This design was run with modified .lib files in place of the original ASAP7 PDK's. Gate delays, capacitances and power were changed (see the excerpt below), so these are not the results of the original ASAP7. The PDK's .lef, .gds and wire RC files are unchanged.

$ cat src/rtl/dtc_vote_window.sv
// Windowed majority vote over classifier decisions: counts per-class votes for
// up to WIN samples, scans for the argmax (lowest index wins ties), emits it.
module dtc_vote_ctr #(
  parameter int CNT_W = 5
) (
  input  logic             clk,
  input  logic             rst,
  input  logic             i_clr,
  input  logic             i_inc,
  output logic [CNT_W-1:0] o_cnt
);
  logic [CNT_W-1:0] r_cnt;

  always_ff @(posedge clk or posedge rst) begin
    if (rst)        r_cnt <= '0;
    else if (i_clr) r_cnt <= '0;
    else if (i_inc) r_cnt <= r_cnt + 1'b1;
  end

  assign o_cnt = r_cnt;
endmodule

module dtc_vote_window #(
  parameter int CLASS_W = 3,
  parameter int WIN     = 16,
  parameter int CNT_W   = $clog2(WIN + 1)
) (
  input  logic               clk,
  input  logic               rst,
  input  logic               in_valid,
  output logic               in_ready,
  input  logic [CLASS_W-1:0] in_class,
  input  logic               flush,
  output logic               out_valid,
  input  logic               out_ready,
  output logic [CLASS_W-1:0] out_class,
  output logic [CNT_W-1:0]   out_count,
  output logic [CNT_W-1:0]   out_total
);
  localparam int NCLS = 1 << CLASS_W;

  typedef enum logic [1:0] {ACCUM, SCAN, OUT} state_t;

  state_t             r_state;
  logic [CNT_W-1:0]   r_samples;
  logic [CLASS_W-1:0] r_idx;
  logic [CLASS_W-1:0] r_best_cls;
  logic [CNT_W-1:0]   r_best_cnt;
  logic               r_out_valid;
  logic [CLASS_W-1:0] r_out_class;
  logic [CNT_W-1:0]   r_out_count;
  logic [CNT_W-1:0]   r_out_total;

  logic [NCLS-1:0][CNT_W-1:0] w_votes;
  logic                       w_acc;
  logic [CNT_W-1:0]           w_samples_n;
  logic                       w_close;
  logic                       w_clr;
  logic                       w_upd;

  assign in_ready    = (r_state == ACCUM) && !rst;
  assign w_acc       = in_valid && in_ready;
  assign w_samples_n = r_samples + CNT_W'(w_acc);
  // Flush on an empty window is dropped; a flush coinciding with the filling
  // sample closes the window once.
  assign w_close     = (r_state == ACCUM) &&
                       ((w_acc && (w_samples_n == CNT_W'(WIN))) ||
                        (flush && (w_samples_n != '0)));
  assign w_clr       = (r_state == OUT) && out_ready;
  assign w_upd       = w_votes[r_idx] > r_best_cnt;

  for (genvar g = 0; g < NCLS; g++) begin : g_vote
    dtc_vote_ctr #(.CNT_W(CNT_W)) u_ctr (
      .clk   (clk),
      .rst   (rst),
      .i_clr (w_clr),
      .i_inc (w_acc && (in_class == CLASS_W'(g))),
      .o_cnt (w_votes[g])
    );
  end

  always_ff @(posedge clk or posedge rst) begin
    if (rst) begin
      r_state     <= ACCUM;
      r_samples   <= '0;
      r_idx       <= '0;
      r_best_cls  <= '0;
      r_best_cnt  <= '0;
      r_out_valid <= 1'b0;
      r_out_class <= '0;
      r_out_count <= '0;
      r_out_total <= '0;
    end else begin
      case (r_state)
        ACCUM: begin
          r_samples <= w_samples_n;
          if (w_close) begin
            r_state    <= SCAN;
            r_idx      <= '0;
            r_best_cls <= '0;
            r_best_cnt <= '0;
          end
        end
        SCAN: begin
          if (w_upd) begin
            r_best_cls <= r_idx;
            r_best_cnt <= w_votes[r_idx];
          end
          r_idx <= r_idx + 1'b1;
          if (r_idx == CLASS_W'(NCLS - 1)) begin
            r_out_class <= w_upd ? r_idx : r_best_cls;
            r_out_count <= w_upd ? w_votes[r_idx] : r_best_cnt;
            r_out_total <= r_samples;
            r_out_valid <= 1'b1;
            r_state     <= OUT;
          end
        end
        OUT: begin
          if (out_ready) begin
            r_out_valid <= 1'b0;
            r_samples   <= '0;
            r_state     <= ACCUM;
          end
        end
        default: r_state <= ACCUM;
      endcase
    end
  end

  assign out_valid = r_out_valid;
  assign out_class = r_out_class;
  assign out_count = r_out_count;
  assign out_total = r_out_total;
endmodule

$ cat config.mk
export PLATFORM = asap7
export DESIGN_NAME = dtc_vote_window
export DESIGN_NICKNAME = d
export VERILOG_FILES = /design/src/rtl/dtc_vote_window.sv
export SDC_FILE = /design/constraint.sdc
export NUM_CORES = 1
export LEC_CHECK = 0
export BC_NLDM_LIB_FILES = /design/modified/asap7sc7p5t_AO_RVT_FF_nldm_211120.lib /design/modified/asap7sc7p5t_INVBUF_RVT_FF_nldm_220122.lib /design/modified/asap7sc7p5t_OA_RVT_FF_nldm_211120.lib /design/modified/asap7sc7p5t_SIMPLE_RVT_FF_nldm_211120.lib /design/modified/asap7sc7p5t_SEQ_RVT_FF_nldm_220123.lib
export BUFFER_PORTS_ARGS = -buffer_cell BUFx2_ASAP7_75t_R
export CAP_MARGIN = 20
export CORE_ASPECT_RATIO = 2
export CORE_MARGIN = 1
export CORE_UTILIZATION = 55
export CORNER = BC
export DETAILED_ROUTE_END_ITERATION = 10
export PLACE_DENSITY = 0.75
export SETUP_SLACK_MARGIN = 2.0
export SLEW_MARGIN = 10
export SYNTH_ARGS = -nofsm -noshare
export SYNTH_HDL_FRONTEND = slang
export SYNTH_SLANG_ARGS = --single-unit
$ cat constraint.sdc
# times in ps, capacitances in fF
create_clock -name clk -period 920 [get_ports clk]
set_input_delay 184 -clock clk [delete_from_list [all_inputs] [get_ports clk]]
set_output_delay 184 -clock clk [all_outputs]
set_load 0.5 [all_outputs]
$ cat asap7_excerpts/config.mk
# From asap7/config.mk (excerpt)
# A value set with ?= is a default, which the design's own settings replace.
export DONT_USE_CELLS          = *x1p*_ASAP7* *xp*_ASAP7*
export DONT_USE_CELLS          += SDF* ICG*
export PLACE_DENSITY ?= 0.60
export MIN_ROUTING_LAYER       ?= M2
export MIN_CLK_ROUTING_LAYER   ?= M4
export MAX_ROUTING_LAYER       ?= M7
$ cat asap7_excerpts/tech.lef
# From asap7/lef/asap7_tech_1x_201209.lef (excerpt)
LAYER M1
  TYPE ROUTING ;
  DIRECTION VERTICAL ;
  PITCH 0.036 ;
  WIDTH 0.018 ;
END M1
LAYER M2
  TYPE ROUTING ;
  DIRECTION HORIZONTAL ;
  WIDTH 0.018 ;
  PITCH 0.045 0.036 ;
END M2
LAYER M3
  TYPE ROUTING ;
  DIRECTION VERTICAL ;
  PITCH 0.036 ;
  WIDTH 0.018 ;
END M3
LAYER M4
  TYPE ROUTING ;
  DIRECTION HORIZONTAL ;
  PITCH 0.048 ;
  WIDTH 0.024 ;
END M4
LAYER M5
  TYPE ROUTING ;
  DIRECTION VERTICAL ;
  PITCH 0.048 ;
  WIDTH 0.024 ;
END M5
LAYER M6
  TYPE ROUTING ;
  DIRECTION HORIZONTAL ;
  PITCH 0.064 ;
  WIDTH 0.032 ;
END M6
LAYER M7
  TYPE ROUTING ;
  DIRECTION VERTICAL ;
  PITCH 0.064 ;
  WIDTH 0.032 ;
  TYPE ROUTING ;
  DIRECTION VERTICAL ;
END M7
# From asap7/lef/asap7sc7p5t_28_R_1x_220121a.lef (excerpt)
SITE asap7sc7p5t
  CLASS CORE ;
  SIZE 0.054 BY 0.270 ;
END asap7sc7p5t
$ cat asap7_excerpts/setRC.tcl
# From asap7/setRC.tcl (excerpt)
# Resistance in kohm and capacitance in fF, per um of wire. Final timing uses extracted values instead.
set_layer_rc -layer M2 -resistance 4.62311E-02 -capacitance 1.84542E-01
set_layer_rc -layer M3 -resistance 3.63251E-02 -capacitance 1.53955E-01
set_layer_rc -layer M4 -resistance 2.03083E-02 -capacitance 1.89434E-01
set_layer_rc -layer M5 -resistance 1.93005E-02 -capacitance 1.71593E-01
set_layer_rc -layer M6 -resistance 1.18619E-02 -capacitance 1.76146E-01
set_layer_rc -layer M7 -resistance 1.25311E-02 -capacitance 1.47030E-01
set_wire_rc -signal -resistance 3.23151E-02 -capacitance 1.73323E-01
set_wire_rc -clock -resistance 5.13971E-02 -capacitance 1.44549E-01
$ cat asap7_excerpts/modified/cells.lib
/* modified .lib: these are not the original PDK's values */
/* Excerpt of the modified library that the flow read. It holds, for a selection of cell families,
   the type with the most instances after synthesis of the first run. It also covers part of the
   worst setup path after synthesis of the first run. Delay tables are given for some arcs of that
   path, cut to the rows and columns near its slews and loads. Further tables are examples, with
   their first few index points only. Units and nominal conditions, the same in each file, are given
   once. Other cells, attributes and tables are omitted. */
/* /design/modified/asap7sc7p5t_AO_RVT_FF_nldm_211120.lib (modified) */
library (asap7sc7p5t_AO_RVT_FF_nldm_211120) {
  delay_model : table_lookup;
  capacitive_load_unit (1,ff);
  leakage_power_unit : "1pW";
  time_unit : "1ps";
  voltage_unit : "1V";
  nom_voltage : 0.77;
  lu_table_template (delay_template_7x7_x1) {
    variable_1 : input_net_transition;
    variable_2 : total_output_net_capacitance;
  }
  cell (AO21x1_ASAP7_75t_R) {
    area : 0.08748;
    leakage_power () {
      value : 72.1733;
    }
    pin (Y) {
      direction : output;
      function : "(A1 * A2) + (B)";
      timing () {
        related_pin : "A1";
        timing_sense : positive_unate;
        timing_type : combinational;
        cell_rise (delay_template_7x7_x1) {
          index_1 ("5, 10, 20");
          index_2 ("0.72, 1.44");
          values ( \
            "24.2418, 28.7139", \
            "25.9679, 30.4473", \
            "28.8258, 33.3872" \
          );
        }
      }
    }
    pin (A1) {
      direction : input;
      capacitance : 0.706809;
    }
    pin (A2) {
      direction : input;
      capacitance : 0.722957;
    }
    pin (B) {
      direction : input;
      capacitance : 0.723288;
    }
  }
}
/* /design/modified/asap7sc7p5t_INVBUF_RVT_FF_nldm_220122.lib (modified) */
library (asap7sc7p5t_INVBUF_RVT_FF_nldm_211120) {
  lu_table_template (delay_template_7x7_x1) {
    variable_1 : input_net_transition;
    variable_2 : total_output_net_capacitance;
  }
  cell (BUFx2_ASAP7_75t_R) {
    area : 0.0729;
    leakage_power () {
      value : 74.8016;
    }
    pin (Y) {
      direction : output;
      function : "A";
      timing () {
        related_pin : "A";
        timing_sense : positive_unate;
        timing_type : combinational;
        cell_rise (delay_template_7x7_x1) {
          index_1 ("5, 10");
          index_2 ("1.44, 2.88, 5.76");
          values ( \
            "16.5546, 19.5381, 24.8285", \
            "18.5437, 21.5197, 26.8133" \
          );
        }
      }
    }
    pin (A) {
      direction : input;
      capacitance : 0.530879;
    }
  }
  cell (INVx1_ASAP7_75t_R) {
    area : 0.04374;
    leakage_power () {
      value : 31.3116;
    }
    pin (Y) {
      direction : output;
      function : "!A";
      timing () {
        related_pin : "A";
        timing_sense : negative_unate;
        timing_type : combinational;
        cell_rise (delay_template_7x7_x1) {
          index_1 ("5, 10");
          index_2 ("23.04, 46.08");
          values ( \
            "76.5718, 148.868", \
            "78.4574, 150.86" \
          );
        }
      }
    }
    pin (A) {
      direction : input;
      capacitance : 0.690553;
    }
  }
}
/* /design/modified/asap7sc7p5t_OA_RVT_FF_nldm_211120.lib (modified) */
library (asap7sc7p5t_OA_RVT_FF_nldm_211120) {
  lu_table_template (delay_template_7x7_x1) {
    variable_1 : input_net_transition;
    variable_2 : total_output_net_capacitance;
  }
  cell (OA211x2_ASAP7_75t_R) {
    area : 0.11664;
    leakage_power () {
      value : 96.6856;
    }
    pin (Y) {
      direction : output;
      function : "(A1 * B * C) + (A2 * B * C)";
      timing () {
        related_pin : "A1";
        timing_sense : positive_unate;
        timing_type : combinational;
        cell_rise (delay_template_7x7_x1) {
          index_1 ("5, 10");
          index_2 ("1.44, 2.88, 5.76");
          values ( \
            "30.2, 34.6999, 42.1319", \
            "32.4148, 36.7653, 44.233" \
          );
        }
      }
    }
    pin (A1) {
      direction : input;
      capacitance : 0.519519;
    }
    pin (A2) {
      direction : input;
      capacitance : 0.547602;
    }
    pin (B) {
      direction : input;
      capacitance : 0.419536;
    }
    pin (C) {
      direction : input;
      capacitance : 0.429371;
    }
  }
}
/* /design/modified/asap7sc7p5t_SIMPLE_RVT_FF_nldm_211120.lib (modified) */
library (asap7sc7p5t_SIMPLE_RVT_FF_nldm_250407) {
  lu_table_template (delay_template_7x7) {
    variable_1 : input_net_transition;
    variable_2 : total_output_net_capacitance;
  }
  power_lut_template (power_template_7x7) {
    variable_1 : input_transition_time;
    variable_2 : total_output_net_capacitance;
  }
  cell (AND3x1_ASAP7_75t_R) {
    area : 0.08748;
    cell_leakage_power : 86.4063;
    leakage_power () {
      value : 86.4063;
    }
    pin (Y) {
      direction : output;
      function : "(A * B * C)";
      timing () {
        related_pin : "A";
        timing_sense : positive_unate;
        timing_type : combinational;
        cell_rise (delay_template_7x7) {
          index_1 ("80, 160, 320");
          index_2 ("1.44, 2.88, 5.76, 11.52");
          values ( \
            "42.7461, 49.0341, 60.3467, 81.8831", \
            "52.3827, 58.7959, 70.0921, 91.4466", \
            "66.0591, 72.9209, 84.5117, 105.926" \
          );
        }
      }
      internal_power () {
        related_pin : "C";
        rise_power (power_template_7x7) {
          index_1 ("5, 10, 20");
          index_2 ("0.72, 1.44, 2.88");
          values ( \
            "0.383852, 0.394277, 0.406856", \
            "0.372534, 0.382846, 0.395464", \
            "0.362032, 0.368778, 0.380018" \
          );
        }
      }
    }
    pin (A) {
      direction : input;
      capacitance : 0.607589;
    }
    pin (B) {
      direction : input;
      capacitance : 0.569576;
    }
    pin (C) {
      direction : input;
      capacitance : 0.600238;
    }
  }
  cell (NAND2x1_ASAP7_75t_R) {
    area : 0.08748;
    cell_leakage_power : 56.2276;
    leakage_power () {
      value : 56.2276;
    }
    pin (Y) {
      direction : output;
      function : "(!A) + (!B)";
      timing () {
        related_pin : "B";
        timing_sense : negative_unate;
        timing_type : combinational;
        cell_fall (delay_template_7x7) {
          index_1 ("20, 40, 80");
          index_2 ("1.44, 2.88, 5.76");
          values ( \
            "18.0252, 25.0211, 36.1553", \
            "22.223, 31.4768, 45.9172", \
            "26.6237, 39.0354, 58.3515" \
          );
        }
      }
      internal_power () {
        related_pin : "B";
        rise_power (power_template_7x7) {
          index_1 ("5, 10");
          index_2 ("0.72, 1.44");
          values ( \
            "0.32633, 0.356784", \
            "0.297632, 0.324054" \
          );
        }
      }
    }
    pin (A) {
      direction : input;
      capacitance : 1.13293;
    }
    pin (B) {
      direction : input;
      capacitance : 1.13458;
    }
  }
  cell (NOR2x1_ASAP7_75t_R) {
    area : 0.08748;
    cell_leakage_power : 72.4792;
    leakage_power () {
      value : 72.4792;
    }
    pin (Y) {
      direction : output;
      function : "(!A * !B)";
      timing () {
        related_pin : "A";
        timing_sense : negative_unate;
        timing_type : combinational;
        cell_rise (delay_template_7x7) {
          index_1 ("5, 10");
          index_2 ("0.72, 1.44, 2.88");
          values ( \
            "10.1594, 12.9879, 18.5201", \
            "11.9842, 14.903, 20.4629" \
          );
        }
      }
    }
    pin (A) {
      direction : input;
      capacitance : 0.947813;
    }
    pin (B) {
      direction : input;
      capacitance : 0.960645;
    }
  }
  cell (OR3x1_ASAP7_75t_R) {
    area : 0.08748;
    cell_leakage_power : 80.8154;
    leakage_power () {
      value : 80.8154;
    }
    pin (Y) {
      direction : output;
      function : "(A) + (B) + (C)";
      timing () {
        related_pin : "C";
        timing_sense : positive_unate;
        timing_type : combinational;
        cell_fall (delay_template_7x7) {
          index_1 ("20, 40");
          index_2 ("0.72, 1.44, 2.88, 5.76");
          values ( \
            "40.4267, 45.05, 52.761, 66.1421", \
            "45.0442, 49.8201, 57.7537, 71.324" \
          );
        }
      }
    }
    pin (A) {
      direction : input;
      capacitance : 0.496808;
    }
    pin (B) {
      direction : input;
      capacitance : 0.466022;
    }
    pin (C) {
      direction : input;
      capacitance : 0.491164;
    }
  }
  cell (TIEHIx1_ASAP7_75t_R) {
    area : 0.04374;
    cell_leakage_power : 1.43564;
    leakage_power () {
      value : 1.43564;
    }
    pin (H) {
      direction : output;
      function : "1";
    }
  }
  cell (XNOR2x2_ASAP7_75t_R) {
    area : 0.16038;
    cell_leakage_power : 165.171;
    leakage_power () {
      value : 165.171;
    }
    pin (Y) {
      direction : output;
      function : "(A * B) + (!A * !B)";
    }
    pin (A) {
      direction : input;
      capacitance : 0.876614;
    }
    pin (B) {
      direction : input;
      capacitance : 0.821615;
    }
  }
  cell (XOR2x2_ASAP7_75t_R) {
    area : 0.16038;
    pin (Y) {
      direction : output;
      function : "(A * !B) + (!A * B)";
      timing () {
        related_pin : "B";
        timing_sense : non_unate;
        timing_type : combinational;
        cell_rise (delay_template_7x7) {
          index_1 ("10, 20, 40");
          index_2 ("1.44, 2.88");
          values ( \
            "44.1823, 48.751", \
            "49.333, 53.8977", \
            "57.0391, 61.5835" \
          );
        }
      }
    }
    pin (A) {
      direction : input;
      capacitance : 0.806619;
    }
    pin (B) {
      direction : input;
      capacitance : 0.876209;
    }
  }
}
/* /design/modified/asap7sc7p5t_SEQ_RVT_FF_nldm_220123.lib (modified) */
library (asap7sc7p5t_SEQ_RVT_FF_nldm_220123) {
  lu_table_template (delay_template_7x7) {
    variable_1 : input_net_transition;
    variable_2 : total_output_net_capacitance;
  }
  power_lut_template (passive_power_template_7x1) {
    variable_1 : input_transition_time;
  }
  cell (DFFASRHQNx1_ASAP7_75t_R) {
    area : 0.37908;
    leakage_power () {
      value : 148.723;
    }
    pin (QN) {
      direction : output;
      function : "IQN";
      timing () {
        related_pin : "CLK";
        timing_sense : non_unate;
        timing_type : rising_edge;
        cell_rise (delay_template_7x7) {
          index_1 ("5, 10, 20");
          index_2 ("0.72, 1.44");
          values ( \
            "38.7911, 42.4996", \
            "40.382, 44.1011", \
            "43.2251, 46.9447" \
          );
        }
      }
    }
    pin (CLK) {
      direction : input;
      capacitance : 0.472963;
      internal_power () {
        when : "(!D * !RESETN * !SETN * !QN)";
        rise_power (passive_power_template_7x1) {
          index_1 ("5, 10");
          values ( \
            "0.24084, 0.237355" \
          );
        }
      }
    }
    pin (D) {
      direction : input;
      capacitance : 0.586023;
    }
    pin (RESETN) {
      direction : input;
      capacitance : 0.754734;
    }
    pin (SETN) {
      direction : input;
      capacitance : 1.09459;
    }
    ff (IQN,IQNN) {
      clear : "!SETN";
      clocked_on : "CLK";
      next_state : "!D";
      preset : "!RESETN";
    }
  }
}
Results with the modified .lib:
After elaboration in Yosys (flattened, before gate mapping) --
Index checks and enable logic that the tools add are counted.
Storage, ports and cells: register bits 72, input port bits 8, logic and storage cells 112
Cells by class: add/sub/neg operators 10, order comparisons 2, equal/unequal tests 14, mux-type cells 34, reduce and logical (&&, ||, !) cells 35
Operator list (number):
- 2-to-1 mux 5 bit | 20
- adder 5 x 1 -> 5 bit, second input constant | 8
- nonzero test 2 bit | 11
- case mux 5 bit (2 select lines) | 2
- binary-select mux 5 bit (select 3 bit) | 1
- equality test 3 bit, second input constant | 5
- logical AND 1 bit | 14
- case mux 3 bit (2 select lines) | 2
- equality test 3 x 2 -> 1 bit, second input constant | 2
- 2-to-1 mux 2 bit | 3
- 2-to-1 mux 3 bit | 2
- != test 2 bit, second input constant | 3
- case mux 2 bit (3 select lines) | 1
- AND reduction 2 bit | 3
- AND reduction 3 bit | 2
- adder 5 x 1 -> 5 bit | 1
- equality test 5 bit, second input constant | 1
- greater-than comparator 5 bit | 1
- nonzero test 5 bit | 1
- < comparator 3 x 4 -> 1 bit, second input constant | 1
- adder 3 x 1 -> 3 bit, second input constant | 1
- equality test 3 x 1 -> 1 bit, second input constant | 1
- logical NOT 3 bit | 1
- equality test 2 x 1 -> 1 bit, second input constant | 1
- other kinds (6) | 7

Logic depth before layout (Yosys ltp) --
Gate-level depths: netlist of the first run.
depth after elaboration 10, gate-level depth with buffers 12

Cells and area by module --
A second synthesis of the first run with hierarchy kept.
Second synthesis, totals: cell total of the unflattened synthesis 487, area, all modules 70.523 um^2
Modules (own cells, without submodules):
- dtc_vote_ctr | instances 8, cells each 26, area an instance 4.476 um^2, sequential area each 1.895 um^2
- dtc_vote_window | instances 1, cells each 279, area an instance 34.715 um^2, sequential area each 12.131 um^2

Least setup slack after synthesis of the first run --
OpenSTA, ideal clock, no wires.
kind input port to flip-flop, start input port rst, end register g_vote[4].u_ctr.r_cnt[4], data arrival time 698.3 ps, data required time 904.4 ps, setup slack 206.1 ps, stages on the path 8, buffers on the path 0, cells stage by stage INVx1 AND3x1 NAND2x1 OR3x1 OR3x1 OR3x1 XOR2x2 AND2x2
On the way: cells in the longest elaborated chain, start to end 5
RTL lines:
- start: declaration | line 29 | input logic rst,
- logical NOT 1 bit (no source line)
- logical AND 1 bit | line 61 | assign in_ready = (r_state == ACCUM) && !rst;
- logical AND 1 bit | line 62 | assign w_acc = in_valid && in_ready;
- logical AND 1 bit | line 77 | .i_inc (w_acc && (in_class == CLASS_W'(g))),
- nonzero test 2 bit (no source line)
- end signal: assignment | line 17 | else if (i_inc) r_cnt <= r_cnt + 1'b1;
- end: declaration | line 12 | logic [CNT_W-1:0] r_cnt;
No other way between the ends. A chain may end at the register's enable or synchronous reset.

Worst setup path in the final report of the first run --
start register r_idx[0], end register r_best_cnt[1]
On the way: cells in the longest elaborated chain, start to end 5
RTL lines:
- start: declaration | line 46 | logic [CLASS_W-1:0] r_idx;
- start signal: assignment | line 109 | r_idx <= r_idx + 1'b1;
- binary-select mux 5 bit (select 3 bit) * | line 70, 107
- 2-to-1 mux 5 bit (implied by the code) * | line 70, 107
- greater-than comparator 5 bit | line 70 | assign w_upd = w_votes[r_idx] > r_best_cnt;
- 2-to-1 mux 5 bit * | line 105 | if (w_upd) begin
- case mux 5 bit (2 select lines) * | line 94 | case (r_state)
- end signal: assignment | line 107 | r_best_cnt <= w_votes[r_idx];
- end: declaration | line 48 | logic [CNT_W-1:0] r_best_cnt;
Every way passes the cells marked *; elsewhere a longest branch is shown, timed or not. The select of a mux whose other input is x is not followed.

The excerpt's cells in the synthesized netlist of the first run --
Instances and area:
- DFFASRHQNx1 | number 72, area of all instances 27.294 um^2
- INVx1 | number 71, area of all instances 3.106 um^2
- NAND2x1 | number 42, area of all instances 3.674 um^2
- AND3x1 | number 38, area of all instances 3.324 um^2
- OR3x1 | number 34, area of all instances 2.974 um^2
- AO21x1 | number 29, area of all instances 2.537 um^2
- OA211x2 | number 19, area of all instances 2.216 um^2
- BUFx2 | number 18, area of all instances 1.312 um^2
- XNOR2x2 | number 8, area of all instances 1.283 um^2
- NOR2x1 | number 7, area of all instances 0.612 um^2
- XOR2x2 | number 5, area of all instances 0.802 um^2
- TIEHIx1 | number 1, area of all instances 0.044 um^2
- types not in the excerpt (24) | number 109, area of all instances 12.495 um^2
- all cells | number 453, area of all instances 61.673 um^2

Slew, load and delay along the worst setup path after synthesis of the first run --
OpenSTA, ideal clock, no wires.
Launch: kind input port to flip-flop, input arrival 184.0 ps
Arcs:
- INVx1 | pins A -> Y, edge in and out fall -> rise, slew at the input 0.0 ps, output load 55.47 fF, cell delay 176.3 ps, arrival at the output 360.3 ps
- AND3x1 | pins A -> Y, edge in and out rise -> rise, slew at the input 395.1 ps, output load 3.39 fF, cell delay 81.6 ps, arrival at the output 441.9 ps
- NAND2x1 | pins B -> Y, edge in and out rise -> fall, slew at the input 40.6 ps, output load 2.10 fF, cell delay 26.5 ps, arrival at the output 468.4 ps
- OR3x1 | pins C -> Y, edge in and out fall -> fall, slew at the input 35.2 ps, output load 2.81 fF, cell delay 56.1 ps, arrival at the output 524.6 ps
- OR3x1 | pins C -> Y, edge in and out fall -> fall, slew at the input 34.4 ps, output load 2.96 fF, cell delay 56.7 ps, arrival at the output 581.3 ps
- OR3x1 | pins C -> Y, edge in and out fall -> fall, slew at the input 35.9 ps, output load 1.43 fF, cell delay 48.8 ps, arrival at the output 630.1 ps
- XOR2x2 | pins B -> Y, edge in and out fall -> rise, slew at the input 22.7 ps, output load 0.54 fF, cell delay 47.5 ps, arrival at the output 677.6 ps
- AND2x2 | pins B -> Y, edge in and out rise -> rise, slew at the input 11.4 ps, output load 0.59 fF, cell delay 20.7 ps, arrival at the output 698.3 ps
At the end point: data arrival time 698.3 ps, data required time 904.4 ps, setup slack 206.1 ps

Results with the modified .lib:
==> flow_summary.toml, run 1 <==
[critical_path]
critical_path.cell_chain = "BUFx3 -> NAND2x1 -> OA211x2 -> OR3x1 -> AO33x2 -> AO21x2 -> AO221x2 -> AND3x1 -> AO32x1"
r2r_cells = 9
r2r_start = "r_idx[0]"
required_ps = 975
cp-start-kind = "flop"
r2r_setup_slack_ps = 295
slowest_delay_ps = 116
cp_data_arrival_time_ps = 680
critPathMaxFanout = 29
critPathBufInv = 1
endpoint = "r_best_cnt[1]"
crit_cells = 9
path_class = "flop to flop"
r2r-end = "r_best_cnt[1]"
crit_path_end_kind = "flop"
critPathSlowestCell = "DFFASRHQNx1"
critPathTopFamily = "compound AO/OA/AOI/OAI gates"
worstSetupStartpoint = "r_idx[0]"

[clock_tree]
clk_path_buf_depth = 2
cts.sinks = 72
insertion_delay_ps = 63
ctsResizeCount = 0
cts_setup_buffers = 0
cts-root-buf = "BUFx4"
cts_tree = "built"
holdBufCountCts = 0
cts_buffers = 9
cts.clk_slew.worst_paths_ps = 23
htree_num_levels = 3

[die]
die_w_um = 9.487
dieArea_um2 = 161.0
die_y_um = 16.97
start_util = 0.5573
coreArea_um2 = 110.7
io_pins = 23
row_count = 55

[placement]
placed_cell_area_um2 = 67.80
dp_cells = 636
io_buffers = 22
place_hpwl_um = 862.4
gp_congestion = 0.5674

[sta]
finalSetupViolCount = 0
worst_pin_slew_ps = 200.5
drv_slew = 0
hold_ws_ps = 52.38
fin_worst_skew_ps = 4.294
period_needed_ps = 625.0
max_freq_mhz = 1600
period_share = 0.6793
setup_tns_ps = 0
rsz0062_at_grt = "false"
hold_viol = 0
relSlewSlack = 0.3733

[route]
drtIter0Drc = 159
via_per_inst = 6.560
drc = 0
ant_nets = 0
drt-total-wl_um = 1151
wl_per_cell_um = 1.765
drtPass1Iterations = 3
via_count = 4277

[logic_synthesis]
synth_flop_cell = "DFFASRHQNx1"
yosysWarnings = 1
synth-seq-cells = 72
syn-cell-area_um2 = 61.67
ys_seq_area_frac = 0.4426
synth_cell_types = 36
syn_area_per_cell_um2 = 0.1361
async_flop_share = 1.000
postSynthCellCount = 453

[job]
max_cap_violations = 0

[power_and_ir_drop]
ir_drop_mv = 2.127
power_density_nw_per_um2 = 9284
leakagePower_nw = 32.03

[global_route]
grt_pass1_vias = 4009
grt-ovfl-total = 0
grt_max_degree = 74
grt_pass1_wl_um = 1885
grt.total_usage = 0.09179

[cells_and_area]
layout.cells.non_filler = 652
nFillCells = 619
fin_area_um2 = 69.33
multi_input_area_um2 = 29.16
area_growth_syn_to_layout_pct = 12.41
drive_gt1_frac = 0.2509
nets = 545
diodes = 0
regArea_um2 = 27.29

[status]
outcome = "complete, no violations"

[min_path]
min_path_type = "flop to flop"
==> worst register-to-register path: stages, from the launching register on <==
cell	delay [ps]
DFFASRHQNx1	116
BUFx3	65
NAND2x1	17
OA211x2	48
OR3x1	54
AO33x2	76
AO21x2	50
AO221x2	73
AND3x1	50
AO32x1	68
==> where the power goes <==
part	switching, mW	leakage, nW	internal [mW]
logic	0.166	24.7	0.202
clock network	0.0435	1.01	0.0388
registers	0.0621	6.35	0.131
total	0.272	32.0	0.372
==> cell type report <==
type,instances,area share
clock buffer,10,0.01493
tie,72,0.04543
tap,110,0.04627
sequential,72,0.3937
clock inverter,6,0.007150
timing repair buffer,25,0.02692
inverter,71,0.04501
multi-input combinational,286,0.4206
==> routing by layer <==
metal	vias to the layer above	wire length [µm]	GRT usage	part of all wire
M2	2426	351	0.1700	0.30
M4	20	77	0.02168	0.067
M6	0	0	0	0
M3	202	702	0.2248	0.61
M5	0	20	0.02269	0.017
M7	-	0	0	0
M1	1629	-	-	-
==> state kept, by name, summed over array words and instances, names as in the netlist <==
register,flops
out_count,5
r_best_cnt,5
out_valid,1
out_total,5
r_state,2
r_samples,5
r_idx,3
out_class,3
r_best_cls,3
g_vote.u_ctr.o_cnt,40
==> how the worst min path moves through the flow <==
stage / from / endpoint / depth (start not counted)
2_1_floorplan: r_samples[4] / r_samples[4] / 1
5_1_grt: out_count[3] / out_count[3] / 1
4_1_cts: r_samples[4] / r_samples[4] / 1
6_report: out_count[3] / out_count[3] / 1
3_3_place_gp: out_count[3] / out_count[3] / 1
3_5_place_dp: r_samples[4] / r_samples[4] / 1
==> cells by family after synthesis <==
kind of cell	share of synthesized area
simple gates	0.2459
compound gates	0.1931
buf+inv	0.08392
flops	0.4426
xor+xnor	0.03381
other cells	0.0007092
==> through the flow <==
step	utilization	power, mW	setup WS (ps)
2_1_floorplan	-	0.5305	206.1
3_3_place_gp	0.6126	0.5536	320.6
3_5_place_dp	0.6126	0.5605	309.4
4_1_cts	0.6265	0.6420	306.1
5_1_grt	0.6265	0.6655	288.4
6_report	0.6265	0.6437	295.0
==> synthesized netlist by cell type, types with 5 or more instances <==
library cell / n / area share
AND2x2: 23 / 0.033
AND3x1: 38 / 0.054
AO21x1: 29 / 0.041
AO32x1: 11 / 0.021
BUFx2: 18 / 0.021
DFFASRHQNx1: 72 / 0.44
INVx1: 71 / 0.050
NAND2x1: 42 / 0.060
NOR2x1: 7 / 0.0099
OA211x2: 19 / 0.036
OA21x2: 17 / 0.028
OAI21x1: 9 / 0.017
OR2x2: 10 / 0.014
OR3x1: 34 / 0.048
OR4x1: 7 / 0.012
XNOR2x2: 8 / 0.021
XOR2x2: 5 / 0.013
==> cells in the final DEF (no fill, tap or decap), drive strengths merged <==
cell / instances
AND4: 1
BUF: 35
NAND3: 1
OR3: 36
OA31: 3
XOR2: 5
AND3: 38
OA211: 19
AO33: 1
NOR2: 7
AOI211: 3
AO221: 4
AO21: 31
DFFASRHQN: 72
OR4: 7
AND5: 3
AND2: 23
OAI21: 9
TIEHI: 72
OR2: 10
NAND2: 42
AO22: 1
AO32: 11
AO31: 2
XNOR2: 8
OA21: 17
INV: 77
NOR3: 1
AOI21: 3
No activity file was read; power rests on OpenSTA's default activity.
==> inputs of run 2 (changes only) <==
- ABC_AREA: unset -> 1
- PLACE_DENSITY: 0.75 -> 0.77
- clock period: 920 -> 560 ps (I/O delays scaled with it)
Results with the modified .lib:
==> run 2 against run 1 <==
Global-route usage decreased by 0.52 points. Non-clock buffer count increased by 2. First-iteration DRC count decreased by 73%. Sequential cell count unchanged. Clock skew decreased by 0.58 ps. Register-to-register slack got worse by 210 ps. Wire length decreased by 1.7%. Cell area increased by 7.2%. Cell count increased by 8.9%. Area after synthesis increased by 6.1%. Clock power increased by 100%.
==> flow_summary.toml, run 2 <==
[logic_synthesis]
synth.most_common_cell = "INVx1"
ys_seq_area_frac = 0.4172
synth_area_leaders = "DFFASRHQNx1, OAI21x1, NOR2x1, INVx1, NOR3x1"
synthTopCellsByCount = "INVx1, DFFASRHQNx1, NOR2x1"
synth_flop_cell = "DFFASRHQNx1"
postSynthCellCount = 502
yosys.area.top_type = "DFFASRHQNx1"
async_flop_share = 1.000
synth-seq-cells = 72
syn_area_per_cell_um2 = 0.1303
yosysTopAreaCellShare = 0.4172
synth_cell_types = 29
syn-cell-area_um2 = 65.42
yosysWarnings = 1

[route]
wl_m4_um = 56
routed-wl-m3_um = 684
drtIter0Drc = 43
wl_per_cell_um = 1.594
via_count = 4345
via_per_inst = 6.120
drtPass1Iterations = 4
drt-m2-wl_um = 359
drc = 0
ant_nets = 0
drt-total-wl_um = 1132

[die]
coreArea_um2 = 115.9
dieArea_um2 = 169.2
row_count = 56
start_util = 0.5643
die_w_um = 9.711
die_y_um = 17.42
io_pins = 23

[cells_and_area]
final_common_cell = "INVx1"
drive_gt1_frac = 0.1421
largest_reg_flops = 40
layout_common_cells = "INVx1, DFFASRHQNx1, TIEHIx1"
fin_area_um2 = 74.31
area_growth_syn_to_layout_pct = 13.60
diodes = 0
nets = 601

[critical_path]
worstSetupStartpoint = "r_idx[1]"
crit_path_end_kind = "flop"
path_class = "flop to flop"
r2r_cells = 11
critPathMaxFanout = 11
r2r_start = "r_idx[1]"
cp_data_arrival_time_ps = 515
required_ps = 604
cp-start-kind = "flop"

[power_and_ir_drop]
ir_drop_mv = 3.766
power_switching_mw = 0.4985
swShare = 0.4726
power_density_nw_per_um2 = 14200
p_int_mw = 0.5563
power_mw = 1.055
power_frac_seq = 0.273
leakagePower_nw = 33.70
combPwrFrac = 0.569
power_frac_clock = 0.158

[placement]
placed_cell_area_um2 = 72.40
gp_congestion = 0.5572
place_hpwl_um = 877.4
io_buffers = 22

[status]
outcome = "complete, no violations"

[clock_tree]
clk_path_buf_depth = 2
holdBufCountCts = 0
cts-root-buf = "BUFx4"
htree_num_levels = 3
cts.sinks = 72
insertion_delay_ps = 61
cts_tree = "built"
cts_buffers = 9
ctsResizeCount = 0
cts_setup_buffers = 0
cts.clk_slew.worst_paths_ps = 22

[sta]
drv_slew = 0
relSlewSlack = 0.4541
setup_tns_ps = 0
period_needed_ps = 470.4
max_freq_mhz = 2126
fin_worst_skew_ps = 3.713
period_share = 0.8400
hold_viol = 0
rsz0062_at_grt = "false"
worst_pin_slew_ps = 174.7
finalSetupViolCount = 0

[min_path]
worstHoldPathCells = 1
min_path_type = "flop to flop"
hp-start = "out_count[1]"

[global_route]
grt_pass1_vias = 4203
grt_pass1_wl_um = 1925
grt.total_usage = 0.08662
grt_max_degree = 73
grt-ovfl-total = 0

[job]
max_cap_violations = 0
## run 2: cell count changes in the layout (fill, tap and decap cells not counted), sizes merged, moves of 8 or more
cell	before	now
INV	77	114
AO32	11	3
NAND2	42	25
OR3	36	2
OAI21	9	61
XNOR2	8	0
NOR3	1	22
AND3	38	25
AND2	23	14
OA211	19	1
NOR2	7	71
## run 2: logic make-up (layout without fill, tap and decap cells)
group                     count (synthesis)  after routing  synth area share
AOI/OAI and AO/OA                       124            124            0.2122
buffers and inverters                   128            153           0.09672
and+or+nand+nor                         174            174            0.2659
xor gates and xnor gates                  3              3          0.007355
DFF                                      72             72            0.4172
other                                     1             72         0.0006686
## run 2: stage by stage
| step | std cells | hold WS, ps | utilization | worst slack, ps |
|---|---|---|---|---|
| global placement | 694 | 43.91 | 0.6245 | 69.77 |
| CTS | 710 | 44.45 | 0.6410 | 93.71 |
| global route | 710 | 45.62 | 0.6410 | 68.81 |
| finish | 710 | 44.21 | 0.6410 | 89.61 |
| detailed placement | 694 | 44.34 | 0.6245 | 61.88 |
| floorplan | 573 | 42.71 | - | 34.74 |
## run 2: critical path, cell delays in order (launching register included)
cell         delay (ps)
DFFASRHQNx1          62
NOR2x1               28
INVx1                49
OAI21x1              31
NOR3x1               34
OAI21x1              27
OAI21x1              27
OAI21x1              65
NOR2x2               54
NOR2x1               35
OAI21x1              21
OAI21x1              16
## run 2: cell type report
cell class / instances / area [µm²]
Clock buffer: 12 / 1.677
Clock inverter: 4 / 0.2333
Fill cell: 644 / 41.63
Inverter: 110 / 4.841
Multi-Input combinational cell: 301 / 31.76
Sequential cell: 72 / 27.29
Tap cell: 112 / 3.266
Tie cell: 72 / 3.149
Timing Repair Buffer: 27 / 2.100
## run 2: routing by layer
layer / part of all wire / GRT usage / vias to the layer above
M2: 0.32 / 0.1598 / 2440
M7: 0 / 0 / -
M1: - / - / 1713
M6: 0 / 0 / 0
M4: 0.049 / 0.01530 / 27
M3: 0.60 / 0.2121 / 165
M5: 0.027 / 0.02751 / 0
## run 2: worst paths after layout
check	endpoint	slack [ps]
max reg2reg	r_best_cnt[1]	90
min in group asynchronous	g_vote[7].u_ctr.o_cnt[2]	80
max	r_best_cnt[1]	90
min	out_count[1]	44
max in group asynchronous	g_vote[2].u_ctr.o_cnt[1]	424
min reg2reg	out_count[1]	44
## run 2: power by group through the flow
stage | registers (mW) | clock network, mW | logic, mW
finish | 0.288 | 0.167 | 0.600
floorplan | 0.270 | 0 | 0.548
global placement | 0.290 | 0 | 0.590
global route | 0.293 | 0.174 | 0.631
CTS | 0.288 | 0.168 | 0.601
detailed placement | 0.292 | 0 | 0.598
==> inputs of run 3 (changes only) <==
- clock period: 560 -> 400 ps (I/O delays scaled with it)
Results with the modified .lib:
==> run 3 against run 2 <==
Combinational power is 53% higher. Sequential cell count stayed put. Total power is 41% higher. Die area stayed put. Sequential power is 36% higher. Clock-buffer cell count is 1 higher. Cell area is 2.2% higher. Cell count is 2.1% higher. Highest routed layer unchanged. Worst hold slack hardly changed. Via count is 2.1% higher. Wire length is 1.8% higher.
==> flow_summary.toml, run 3 (synthesis gave the netlist of run 2 again) <==
[status]
outcome = "complete, no violations"

[sta]
period_share = 0.9685
worst_pin_slew_ps = 138.7
drv_slew = 0
relSlewSlack = 0.5667
rsz0062_at_grt = "true"
max_freq_mhz = 2581
hold_viol = 0
hold_ws_ps = 44.21
finalSetupViolCount = 0
fin_worst_skew_ps = 4.385
period_needed_ps = 387.4

[critical_path]
crit_path_end_kind = "flop"
cpMostUsedCell = "OAI21x1"
critPathMaxFanout = 11
critical_path.cell_chain = "BUFx3 -> BUFx3 -> OAI21x1 -> NOR2x1 -> NOR3x1 -> OAI21x1 -> OAI21x1 -> OAI21x1 -> BUFx3 -> NOR3x1 -> OAI21x1 -> OAI21x1"
cp-start-kind = "flop"
critPathTopFamily = "compound AO/OA/AOI/OAI gates"
critPathSlowestCell = "DFFASRHQNx1"
path_class = "flop to flop"
r2r_setup_slack_ps = 13
slowest_delay_ps = 55
critPathBufInv = 3
required_ps = 454
cp_data_arrival_time_ps = 441

[die]
start_util = 0.5643
coreArea_um2 = 115.9
die_y_um = 17.42
die_w_um = 9.711
dieArea_um2 = 169.2
io_pins = 23
row_count = 56

[route]
via_count = 4437
drtIter0Drc = 83
ant_nets = 0
drc = 0
drtPass1Iterations = 3
drt-total-wl_um = 1152
wl_per_cell_um = 1.589
via_per_inst = 6.120

[min_path]
min_path_type = "flop to flop"

[global_route]
grt_pass1_wl_um = 1933
grt_pass1_vias = 4348
grt-ovfl-total = 0
grt.total_usage = 0.08723
grt_max_degree = 73

[placement]
gp_congestion = 0.5809
place_hpwl_um = 897.7
io_buffers = 22
dp_cells = 705

[power_and_ir_drop]
leakagePower_nw = 34.98
power_density_nw_per_um2 = 19660
ir_drop_mv = 4.398

[cells_and_area]
layout.cells.non_filler = 725
final_common_cell = "INVx1"
diodes = 0
nets = 616
largest_reg_flops = 40
nFillCells = 638
layout_common_cells = "INVx1, DFFASRHQNx1, TIEHIx1"
drive_gt1_frac = 0.1648
area_growth_syn_to_layout_pct = 16.05

[job]
max_cap_violations = 0

[clock_tree]
cts_buffers = 9
htree_num_levels = 3
cts_tree = "built"
insertion_delay_ps = 61
cts.clk_slew.worst_paths_ps = 20
clk_path_buf_depth = 2
cts.sinks = 72
cts-root-buf = "BUFx4"
## run 3: timing repair
item	4_1_cts	5_1_grt
setup endpoints to repair	0	14
endpoints found under the hold margin	0	0
hold buffers	0	0
resized for setup	0	1
setup buffers	0	4
## run 3: stage by stage
step                power (mW)  area (µm²)  utilization  worst slack [ps]  TNS (ps)
floorplan                1.156       69.05            -            -10.23    -121.8
global placement         1.277       74.01       0.6383             11.71         0
detailed placement       1.293       74.01       0.6383             5.044         0
CTS                      1.478       75.50       0.6512             10.72         0
global route             1.552       75.92       0.6548            0.1358         0
finish                   1.493       75.92       0.6548             12.60         0
## run 3: area by class of cell
cell class,count,area [µm²],area share
clock buffer,13,1.298,0.01709
multi-input combinational,301,31.81,0.4191
tie,72,3.149,0.04148
tap,112,3.266,0.04302
sequential,72,27.29,0.3595
inverter,110,5.205,0.06856
timing repair buffer,42,3.703,0.04878
clock inverter,3,0.1895,0.002497
## run 3: metal layers
layer  vias to the layer above  routed length [µm]  track usage
M4                          23                  59      0.02001
M5                           0                  30      0.02459
M2                        2515                 364       0.1545
M3                         156                 699       0.2177
M1                        1743                   -            -
M6                           0                   0            0
M7                           -                   0            0
## run 3: final timing paths
check                        startpoint                       end  depth (start not counted)
hold reg to reg            out_count[3]              out_count[3]                          1
min in group asynchronous           rst  g_vote[7].u_ctr.o_cnt[0]                          3
setup reg to reg               r_idx[1]             r_best_cnt[1]                         12
setup / recovery               r_idx[1]             r_best_cnt[1]                         12
hold / removal             out_count[3]              out_count[3]                          1
max in group asynchronous           rst  g_vote[3].u_ctr.o_cnt[0]                          3
## run 3: where the power goes
part           internal (mW)  leakage (nW)  switching, mW
Clock                 0.0972         0.923         0.0884
Combinational          0.397          27.9          0.520
Sequential             0.289          6.20          0.102
Total                  0.783          35.0          0.710
